## config.mk

```make
export PLATFORM = asap7
export DESIGN_NAME = call_dispatcher
export DESIGN_NICKNAME = d
export VERILOG_FILES = /design/src/rtl/call_dispatcher.sv
export SDC_FILE = /design/constraint.sdc
export NUM_CORES = 1
export LEC_CHECK = 0
export BUFFER_PORTS_ARGS = -buffer_cell BUFx4_ASAP7_75t_R
export CORE_ASPECT_RATIO = 0.9
export CORE_MARGIN = 0.5
export CORE_UTILIZATION = 50
export CORNER = TC
export CTS_BUF_LIST = BUFx4_ASAP7_75t_R BUFx8_ASAP7_75t_R
export CTS_CLUSTER_SIZE = 30
export DETAILED_ROUTE_END_ITERATION = 7
export PLACE_DENSITY = 0.79
export SYNTH_ARGS = -nofsm -noshare
export SYNTH_HDL_FRONTEND = slang
export SYNTH_SLANG_ARGS = --single-unit
```

## constraint.sdc

```tcl
# times in ps, capacitances in fF
create_clock -name clk -period 320 [get_ports clk]
set_input_delay 32 -clock clk [delete_from_list [all_inputs] [get_ports clk]]
set_output_delay 32 -clock clk [all_outputs]
set_load 1 [all_outputs]
```

## src/rtl/call_dispatcher.sv

```systemverilog
// call_dispatcher: collects hall/cabin requests into a pending-floor bitmap and
// feeds the elevator one target at a time using a SCAN (keep-direction) policy.
// A dispatched floor is retired when the car drops busy (or never acknowledges)
// and is cleared only if the car actually stopped at the target.
module call_dispatcher #(
    parameter int unsigned FLOORS      = 8,
    parameter int unsigned ACK_TIMEOUT = 15
) (
    input  logic       clk,
    input  logic       rst_n,
    input  logic       hall_req_i,
    input  logic [2:0] hall_f_i,
    input  logic       cab_req_i,
    input  logic [2:0] cab_f_i,
    input  logic [2:0] elev_f_i,
    input  logic       busy_i,
    output logic [2:0] pass_f_o,
    output logic       call_o,
    output logic [7:0] pending_o,
    output logic       dir_up_o,
    output logic       miss_o
);

    localparam int unsigned CW   = (ACK_TIMEOUT > 1) ? $clog2(ACK_TIMEOUT) : 1;
    localparam logic [CW-1:0] LAST = CW'(ACK_TIMEOUT - 1);
    localparam logic [3:0]    NF   = 4'(FLOORS);

    typedef enum logic [1:0] {
        IDLE,
        ISSUE,
        WAIT_BUSY,
        WAIT_DONE
    } state_t;

    state_t        state_q, state_d;
    logic [7:0]    pending_q, pending_d;
    logic [2:0]    pass_f_q, pass_f_d;
    logic          dir_up_q, dir_up_d;
    logic          miss_q, miss_d;
    logic [CW-1:0] cnt_q, cnt_d;

    logic [7:0]    set_mask;
    logic [7:0]    clr_mask;
    logic          retire;

    logic          have_ge, have_gt, have_le, have_lt;
    logic [2:0]    lo_ge, lo_gt, hi_le, hi_lt;
    logic [2:0]    idx_up, idx_dn;
    logic [2:0]    sel_f;
    logic          sel_dir;

    // Decode incoming request pulses; out-of-range floors never reach the bitmap
    always_comb begin
        set_mask = '0;
        if (hall_req_i && ({1'b0, hall_f_i} < NF)) begin
            set_mask[hall_f_i] = 1'b1;
        end
        if (cab_req_i && ({1'b0, cab_f_i} < NF)) begin
            set_mask[cab_f_i] = 1'b1;
        end
    end

    // SCAN target pick: nearest pending floor ahead in the current direction, else reverse
    always_comb begin
        have_ge = 1'b0;
        have_gt = 1'b0;
        have_le = 1'b0;
        have_lt = 1'b0;
        lo_ge   = '0;
        lo_gt   = '0;
        hi_le   = '0;
        hi_lt   = '0;
        idx_up  = '0;
        idx_dn  = '0;
        // Ascending scan keeps the last (highest) hit, descending scan the last (lowest) hit
        for (int unsigned k = 0; k < FLOORS; k++) begin
            idx_up = 3'(k);
            idx_dn = 3'(FLOORS - 1 - k);
            if (pending_q[idx_up] && (idx_up <= elev_f_i)) begin
                have_le = 1'b1;
                hi_le   = idx_up;
            end
            if (pending_q[idx_up] && (idx_up < elev_f_i)) begin
                have_lt = 1'b1;
                hi_lt   = idx_up;
            end
            if (pending_q[idx_dn] && (idx_dn >= elev_f_i)) begin
                have_ge = 1'b1;
                lo_ge   = idx_dn;
            end
            if (pending_q[idx_dn] && (idx_dn > elev_f_i)) begin
                have_gt = 1'b1;
                lo_gt   = idx_dn;
            end
        end
        sel_f   = '0;
        sel_dir = dir_up_q;
        if (dir_up_q) begin
            if (have_ge) begin
                sel_f = lo_ge;
            end else if (have_lt) begin
                sel_f   = hi_lt;
                sel_dir = 1'b0;
            end
        end else begin
            if (have_le) begin
                sel_f = hi_le;
            end else if (have_gt) begin
                sel_f   = lo_gt;
                sel_dir = 1'b1;
            end
        end
    end

    // Dispatch FSM next state, retire decision and bitmap update (set wins over clear)
    always_comb begin
        state_d  = state_q;
        pass_f_d = pass_f_q;
        dir_up_d = dir_up_q;
        miss_d   = miss_q;
        cnt_d    = cnt_q;
        retire   = 1'b0;
        clr_mask = '0;
        unique case (state_q)
            IDLE: begin
                if ((pending_q != '0) && !busy_i) begin
                    pass_f_d = sel_f;
                    dir_up_d = sel_dir;
                    state_d  = ISSUE;
                end
            end
            ISSUE: begin
                cnt_d   = '0;
                state_d = WAIT_BUSY;
            end
            WAIT_BUSY: begin
                if (busy_i) begin
                    state_d = WAIT_DONE;
                end else if (cnt_q == LAST) begin
                    retire  = 1'b1;
                    state_d = IDLE;
                end else begin
                    cnt_d = cnt_q + 1'b1;
                end
            end
            WAIT_DONE: begin
                if (!busy_i) begin
                    retire  = 1'b1;
                    state_d = IDLE;
                end
            end
            default: state_d = IDLE;
        endcase
        if (retire) begin
            if (elev_f_i == pass_f_q) begin
                clr_mask[pass_f_q] = 1'b1;
            end else begin
                miss_d = 1'b1;
            end
        end
        pending_d = (pending_q & ~clr_mask) | set_mask;
    end

    // State and datapath registers with synchronous active-low reset
    always_ff @(posedge clk) begin
        if (!rst_n) begin
            state_q   <= IDLE;
            pending_q <= '0;
            pass_f_q  <= '0;
            dir_up_q  <= 1'b1;
            miss_q    <= 1'b0;
            cnt_q     <= '0;
        end else begin
            state_q   <= state_d;
            pending_q <= pending_d;
            pass_f_q  <= pass_f_d;
            dir_up_q  <= dir_up_d;
            miss_q    <= miss_d;
            cnt_q     <= cnt_d;
        end
    end

    assign call_o    = (state_q == ISSUE);
    assign pass_f_o  = pass_f_q;
    assign pending_o = pending_q;
    assign dir_up_o  = dir_up_q;
    assign miss_o    = miss_q;

endmodule
```

==> impl_metrics.yaml, run 1 <==
clocking:
  clk-insertion-delay-late_ps: 52
  ctsResizeCount: 0
  cts_tree: "done"
  clk_pin_slew_ps: 22
  htree_levels: 1
  cts_inserted_buffers: 3
  cts_sinks: 19
  root_buffer: "BUFx4"
  cts_buffer_depth: 2
  cts_hold_buffers: 0
  cts_post_setup_buffers_inserted: 0
power_and_ir_drop:
  total_power_mw: 0.223
  power-per-cell-area_nw_per_um2: 7310
  peakVddDrop_mv: 1.77
  p_leak_nw: 28.8
sta:
  tightestPinTransition_ps: 72.9
  finalCritPeriodShare: 0.944
  hold_violations: 0
  finalSetupTns_ps: 0
  rsz0062_at_grt: "false"
  skew_ps: 3.08
  slew_viol_final: 0
  fin_crit_ps: 302
  setup_viol: 0
  fmax_mhz: 3310
  slew_headroom: 0.772
placed_design:
  hpwl_um: 447
  numPortBuffers: 27
  placed_cell_area_um2: 30.1
  gp_routability_congestion: 0.534
route:
  m4_length_um: 70
  routedWlPerCell_um: 1.81
  dr.pass1.iters: 4
  via_per_inst: 7.52
  drt_iter0_drc: 44
  via_count: 2361
  wirelength_um: 569
  m2Wirelength_um: 224
  dr_wl_m3_um: 269
  highest_layer: "M5"
  drc_errors: 0
  ant_nets: 0
floorplan:
  die_x_um: 8.60
  die_area_um2: 67.5
  core_um2: 51.0
  std_cell_rows: 25
  start_util: 0.510
  die_h_um: 7.84
  pin_count: 28
synth:
  yosys-top-cells-area: "DFFHQNx1 (21%), OA21x2 (7.5%), AO21x1 (6.7%), NOR2x1 (6.7%), INVx1 (5.0%)"
  syn_inst: 236
  seq_area_frac_synth: 0.213
  avgSynthCellArea_um2: 0.110
  synth_warnings: 1
  synth_most_common_cell: "INVx1"
  synth_top_cells_by_count: "INVx1 (30), AO21x1 (20), NOR2x1 (20)"
  ys_ff_latch: 19
  syn-cell-area_um2: 26.0
  netlist.area_leader.share: 0.213
  synth_flop_cell: "DFFHQNx1"
  synthArstFlopShare: 0
  yosys.area.top_type: "DFFHQNx1"
  syn_nets: 250
  ys_types: 34
grt:
  grt_pass1_vias: 2102
  grt_pass1_wl_um: 937
  overflow: 0
  groute.usage.overall: 0.109
  grt_max_degree: 19
status:
  status: "completed"
run:
  maxCapViolCount: 0
critical_path:
  reg2reg_from: "pending_o[4]$_SDFF_PN0_"
  critPathKind: "register to register"
  r2r_slack_ps: 18
  r2r_end: "pass_f_o[1]$_SDFFE_PN0P_"
  r2r_cells: 7
  crit_path_max_fanout: 8
  cp.required_ps: 368
  endpoint_kind: "register"
  arrival_ps: 350
  critical_path.startpoint_type: "register"
hold_path:
  hold_path_startpoint: "rst_n"
  min_to: "state_q[1]$_SDFFE_PN0P_"
  hold_path_class: "primary input to register"
  min_path_cells: 2
cells_and_area:
  n_antenna_cell: 0
  nFillCells: 280
  syn2layout_area_growth_pct: 17.1
  stdcell_area_um2: 30.5
  fin_nets: 279
  drive_above_1_share: 0.405
-- power breakdown --
group,switching (mW),internal [mW]
clock,0.0217,0.0225
sequential,0.00722,0.0776
combinational,0.0438,0.0500
-- routing by layer --
metal	global-route usage	vias to the layer above
M1	-	903
M2	0.259	1250
M3	0.210	194
M4	0.0402	14
M5	0.0134	0
M6	0	0
M7	0	-
-- through the flow --
stage                     worst slack, ps  instances  utilization  hold WS [ps]
after detailed placement             12.5        310        0.589          74.5
final                                17.9        314        0.597          17.7
after global placement               15.8        310        0.589          74.5
after global routing                 13.5        314        0.597          16.8
after CTS                            19.0        314        0.597          16.4
after floorplan                      9.39        236            -          49.1
-- cell type report --
class / count / area (um2) / share of cell area
Multi-Input combinational cell: 172 / 17.8 / 0.585
Tap cell: 50 / 1.46 / 0.0478
Inverter: 30 / 1.31 / 0.0430
Timing Repair Buffer: 39 / 3.92 / 0.129
Clock buffer: 4 / 0.408 / 0.0134
Sequential cell: 19 / 5.54 / 0.182
-- state kept, by name, indices dropped and copies added, names as in the netlist --
signal / cells
cnt_q: 4
state_q: 2
dir_up_o: 1
miss_o: 1
pass_f_o: 3
pending_o: 8
-- worst max path at each step --
stage                                  startpoint                        to  slack, ps  depth (start not counted)
after floorplan           pending_o[4]$_SDFF_PN0_  pass_f_o[1]$_SDFFE_PN0P_          9                          9
after global placement                elev_f_i[2]  pass_f_o[1]$_SDFFE_PN0P_         16                          8
after detailed placement              elev_f_i[2]  pass_f_o[1]$_SDFFE_PN0P_         13                          8
after CTS                 pending_o[4]$_SDFF_PN0_  pass_f_o[1]$_SDFFE_PN0P_         19                          7
after global routing      pending_o[4]$_SDFF_PN0_  pass_f_o[1]$_SDFFE_PN0P_         13                          7
final                     pending_o[4]$_SDFF_PN0_  pass_f_o[1]$_SDFFE_PN0P_         18                          7
-- cell families after synthesis --
family | count (synthesis) | synth area share
AOI/OAI and AO/OA | 84 | 0.370
xor gates and xnor gates | 3 | 0.0185
buffers and inverters | 45 | 0.101
DFF | 19 | 0.213
and+or+nand+nor | 85 | 0.297
-- worst max-delay path: stages, from the launching register on --
cell and delay (ps):
DFFHQNx1 58, AO21x1 26, AO21x1 25, OA211x2 39
OA211x2 36, OR3x1 52, AO21x1 31, OA211x2 31
-- layout by cell type (no fill, tap or decap), types with 2 or more instances in the layout --
cell type and n:
OR2x2 7, AO32x1 9, AO21x1 20, INVx1 30, OA21x2 19, BUFx3 10
BUFx4 31, AO33x2 3, AND2x2 14, OA211x2 11, AOI21x1 4, OR4x1 4
AND3x1 12, DFFHQNx1 19, OAI22x1 2, XNOR2x2 3, NOR2x1 20, OR3x1 15
OAI21x1 6, AND4x1 3, OA33x2 2, BUFx6f 2, NAND2x1 7
Power figures use the tool's default switching activity.
==> inputs of run 2 (changes only) <==
- CTS_BUF_LIST: BUFx4_ASAP7_75t_R BUFx8_ASAP7_75t_R -> BUFx2_ASAP7_75t_R BUFx4_ASAP7_75t_R BUFx8_ASAP7_75t_R
- RECOVER_POWER: unset -> 100
==> impl_metrics.yaml, run 2 (synthesized netlist as in run 1, its figures left out) <==
status:
  status: "completed"
route:
  m4_length_um: 73
  drt_iter0_drc: 37
  highest_layer: "M5"
  dr.pass1.iters: 4
  m2Wirelength_um: 219
  drc_errors: 0
  via_per_inst: 7.43
  wirelength_um: 567
  ant_nets: 0
  routedWlPerCell_um: 1.81
  dr_wl_m3_um: 267
  via_count: 2333
grt:
  grt_pass1_vias: 2103
  grt_pass1_wl_um: 937
  groute.usage.overall: 0.109
  overflow: 0
  grt_max_degree: 19
critical_path:
  critPathKind: "register to register"
  critical_path.startpoint_type: "register"
  endpoint_kind: "register"
  cp.required_ps: 366
  crit_buf_inv: 0
  slowest_stage: "DFFHQNx1"
  slowest_delay_ps: 60
  crit_chain: "AO21x1, AO21x1, OA211x2, OA211x2, OR3x1, AO21x1, OA211x2"
  crit_path_max_fanout: 8
  arrival_ps: 347
  crit_family: "compound AO/OA/AOI/OAI gates"
power_and_ir_drop:
  p_switching_mw: 0.0727
  p_leak_nw: 28.5
  clkPwrFrac: 0.163
  power_frac_seq: 0.398
  p_comb_frac: 0.439
  cell_internal_pwr_mw: 0.140
  switching_share: 0.342
  power-per-cell-area_nw_per_um2: 7010
  peakVddDrop_mv: 1.63
floorplan:
  die_h_um: 7.84
  pin_count: 28
  std_cell_rows: 25
  die_x_um: 8.60
  start_util: 0.510
  die_area_um2: 67.5
  core_um2: 51.0
run:
  maxCapViolCount: 0
cells_and_area:
  n_antenna_cell: 0
  final_common_cell: "INVx1"
  largest_reg_flops: 8
  fin_nets: 279
  stdcell_area_um2: 30.3
  final_cell_mix: "INVx1 (30), BUFx4 (27), NOR2x1 (20), AO21x1 (20)"
  drive_above_1_share: 0.405
  syn2layout_area_growth_pct: 16.5
sta:
  slew_viol_final: 0
  skew_ps: 4.74
  tightestPinTransition_ps: 73.9
  fin_crit_ps: 301
  setup_viol: 0
  finalCritPeriodShare: 0.940
  fmax_mhz: 3320
  finalSetupTns_ps: 0
  hold_violations: 0
  rsz0062_at_grt: "false"
  slew_headroom: 0.769
placed_design:
  placed_cell_area_um2: 30.1
  hpwl_um: 447
  numPortBuffers: 27
  gp_routability_congestion: 0.534
clocking:
  cts_sinks: 19
  cts_buffer_depth: 2
  root_buffer: "BUFx2"
  cts_inserted_buffers: 3
  cts_tree: "done"
  ctsResizeCount: 0
  clk_pin_slew_ps: 34
  cts_hold_buffers: 0
  cts_post_setup_buffers_inserted: 0
  clk-insertion-delay-late_ps: 47
  htree_levels: 1
hold_path:
  hold_path_class: "primary input to register"
run 2: cell types whose count changed in the layout (fill, tap and decap cells not counted):
cell   before  now
BUFx2       0    7
BUFx3      10    7
BUFx4      31   27
run 2: layer usage:
layer / GRT usage / vias up
M2: 0.258 / 1217
M6: 0 / 0
M4: 0.0402 / 18
M7: 0 / -
M5: 0.0134 / 0
M3: 0.210 / 195
M1: - / 903
run 2: power by group through the flow:
stage	combinational (mW)	clock [mW]	sequential [mW]
after global routing	0.0971	0.0366	0.0848
after floorplan	0.0752	0	0.0847
after CTS	0.0932	0.0348	0.0844
final	0.0934	0.0346	0.0846
after detailed placement	0.0929	0	0.0875
after global placement	0.0927	0	0.0877
run 2: area by class of cell:
| class | count | area (um2) |
|---|---|---|
| inverter | 30 | 1.31 |
| clock buffer | 4 | 0.292 |
| fill | 284 | 20.7 |
| timing repair buffer | 39 | 3.88 |
| tap | 50 | 1.46 |
| sequential | 19 | 5.54 |
| multi-input combinational | 172 | 17.8 |
run 2: worst paths after layout:
kind	slack, ps	from	to	cells past startpoint
min reg2reg	75	state_q[1]$_SDFFE_PN0P_	state_q[1]$_SDFFE_PN0P_	2
max reg2reg	19	pending_o[4]$_SDFF_PN0_	pass_f_o[1]$_SDFFE_PN0P_	7
min	19	rst_n	state_q[1]$_SDFFE_PN0P_	2
max	19	pending_o[4]$_SDFF_PN0_	pass_f_o[1]$_SDFFE_PN0P_	7
run 2: through the flow:
step	setup WS [ps]	utilization	power, mW	hold WS, ps	std cells
after CTS	19.0	0.595	0.212	17.6	314
after detailed placement	12.5	0.589	0.180	74.5	310
after global placement	15.8	0.589	0.180	74.5	310
after global routing	14.3	0.594	0.219	17.1	314
after floorplan	9.39	-	0.160	49.1	236
final	19.2	0.594	0.213	18.7	314
==> inputs of run 3 (changes only) <==
- ABC_AREA: unset -> 1
- BUFFER_PORTS_ARGS: -buffer_cell BUFx4_ASAP7_75t_R -> unset
- DONT_BUFFER_PORTS: unset -> 1
- GPL_TIMING_DRIVEN: unset -> 0
- PLACE_DENSITY: 0.79 -> 0.74
==> impl_metrics.yaml, run 3 <==
floorplan:
  start_util: 0.525
  die_x_um: 9.14
  std_cell_rows: 26
  die_h_um: 8.33
  pin_count: 28
  core_um2: 56.9
  die_area_um2: 76.2
grt:
  overflow: 0
  grt_max_degree: 12
  groute.usage.overall: 0.0863
  grt_pass1_vias: 1984
  grt_pass1_wl_um: 853
power_and_ir_drop:
  p_switching_mw: 0.105
  power-per-cell-area_nw_per_um2: 7770
  p_comb_frac: 0.514
  power_frac_seq: 0.352
  switching_share: 0.430
  total_power_mw: 0.244
  clkPwrFrac: 0.134
  p_leak_nw: 26.7
  peakVddDrop_mv: 1.55
  cell_internal_pwr_mw: 0.139
clocking:
  root_buffer: "BUFx2"
  cts_buffer_depth: 2
  cts_sinks: 19
  htree_levels: 1
  cts_tree: "done"
  clk_pin_slew_ps: 35
  clk-insertion-delay-late_ps: 47
  cts_inserted_buffers: 3
  ctsResizeCount: 0
sta:
  tightestPinTransition_ps: 96.6
  slew_viol_final: 0
  fin_ws_ps: 35.5
  slew_headroom: 0.698
  hold_violations: 0
  setup_viol: 0
  rsz0062_at_grt: "false"
  skew_ps: 4.64
  fmax_mhz: 3510
  finalSetupTns_ps: 0
  finalCritPeriodShare: 0.889
  fin_crit_ps: 285
cells_and_area:
  nFillCells: 339
  drive_above_1_share: 0.202
  final_cell_mix: "INVx1 (52), NOR2x1 (37), AOI21x1 (34)"
  seq_area_um2: 5.54
  syn2layout_area_growth_pct: 5.33
  multi_input_area_um2: 20.2
  final_common_cell: "INVx1"
  n_antenna_cell: 0
  largest_reg_flops: 8
  fin_nets: 297
critical_path:
  endpoint_kind: "register"
  critical_path.startpoint_type: "register"
  arrival_ps: 320
  cp.required_ps: 355
  r2r_slack_ps: 35
  crit_path_max_fanout: 5
  critPathKind: "register to register"
status:
  status: "completed"
synth:
  seq_area_frac_synth: 0.186
  synth_most_common_cell: "INVx1"
  yosys.area.top_type: "DFFHQNx1"
  netlist.area_leader.share: 0.186
  yosys-top-cells-area: "DFFHQNx1 (19%), AOI21x1 (13%), NOR2x1 (11%), OAI21x1 (9.8%), NAND2x1 (7.9%)"
  synth_warnings: 1
  ys_types: 29
  syn-cell-area_um2: 29.8
  syn_inst: 276
  avgSynthCellArea_um2: 0.108
  ys_ff_latch: 19
  synth_flop_cell: "DFFHQNx1"
  synth_top_cells_by_count: "INVx1 (48), NOR2x1 (37), AOI21x1 (34)"
  synthArstFlopShare: 0
  syn_nets: 290
run:
  maxCapViolCount: 0
hold_path:
  hold_path_class: "primary input to register"
placed_design:
  hpwl_um: 428
  place_ws_ps: 37.7
  gp_routability_congestion: 0.553
  numPortBuffers: 0
route:
  routedWlPerCell_um: 1.51
  via_count: 2103
  wirelength_um: 503
  via_per_inst: 6.30
  ant_nets: 0
  drt_iter0_drc: 26
  dr.pass1.iters: 4
  drc_errors: 0
## run 3: cell types whose count changed after synthesis, sizes merged, moves of 9 or more
| cell | delta |
|---|---|
| AOI21 | +30 |
| OA211 | -10 |
| AO21 | -13 |
| AO32 | -9 |
| NAND2 | +22 |
| INV | +22 |
| OAI21 | +19 |
| NOR2 | +19 |
## run 3: power by group through the flow
| stage | logic (mW) | clock network, mW | registers (mW) |
|---|---|---|---|
| floorplan | 0.117 | 0 | 0.0886 |
| finish | 0.126 | 0.0328 | 0.0858 |
| detailed placement | 0.128 | 0 | 0.0893 |
| global route | 0.132 | 0.0355 | 0.0862 |
| CTS | 0.129 | 0.0338 | 0.0861 |
| global placement | 0.127 | 0 | 0.0892 |
## run 3: path summary, 6_finish.rpt
| path | from | endpoint | cells after the start |
|---|---|---|---|
| min reg2reg | cnt_q[2]$_SDFFE_PN0P_ | cnt_q[2]$_SDFFE_PN0P_ | 2 |
| max | pending_o[6]$_SDFF_PN0_ | pass_f_o[1]$_SDFFE_PN0P_ | 9 |
| max reg2reg | pending_o[6]$_SDFF_PN0_ | pass_f_o[1]$_SDFFE_PN0P_ | 9 |
| min | busy_i | state_q[0]$_SDFFE_PN0P_ | 4 |
## run 3: cell type report
class	instances	share of cell area
clock inverters	1	0.00186
multi-input cells	192	0.643
inverters	52	0.0724
well taps	52	0.0482
flip-flops and latches	19	0.176
clock buffers	3	0.00696
repair buffers	2	0.00464
plain buffers	13	0.0464
## run 3: routing by layer
layer / vias up / track usage / routed length [um]
M1: 892 / - / -
M2: 1100 / 0.208 / 208
M3: 93 / 0.171 / 241
M4: 18 / 0.0168 / 39
M5: 0 / 0.0191 / 13
M6: 0 / 0 / 0
M7: - / 0 / 0
## run 3: kinds of logic (layout without fill, tap and decap cells)
family                 count (synthesis)  in the layout  share of synthesized area
buffers and inverters                 65             71                      0.137
flip-flops                            19             19                      0.186
AO/OA/AOI/OAI                         85             85                      0.327
XOR/XNOR                               3              3                     0.0161
AND/OR/NAND/NOR                      104            104                      0.334
## run 3: repair_timing
item	4_1_cts	5_1_grt
hold endpoints to repair	9	0
setup buffers	0	0
hold buffers	2	0
## run 3: worst max-delay path, cell delays in order, from the launching register on
cell,delay [ps]
DFFHQNx1,53
BUFx2,30
INVx1,30
AOI21x1,31
NAND2x2,24
NOR2x1,18
AOI21x1,29
NAND2x2,17
AO21x2,30
NOR2x2,10
## run 3: stage by stage
stage	hold slack [ps]	utilization	cell area (um2)	cells
floorplan	45.3	-	29.8	276
global placement	47.3	0.552	31.4	328
detailed placement	46.9	0.552	31.4	328
CTS	0.480	0.559	31.8	334
global route	0.492	0.553	31.4	334
finish	2.44	0.553	31.4	334
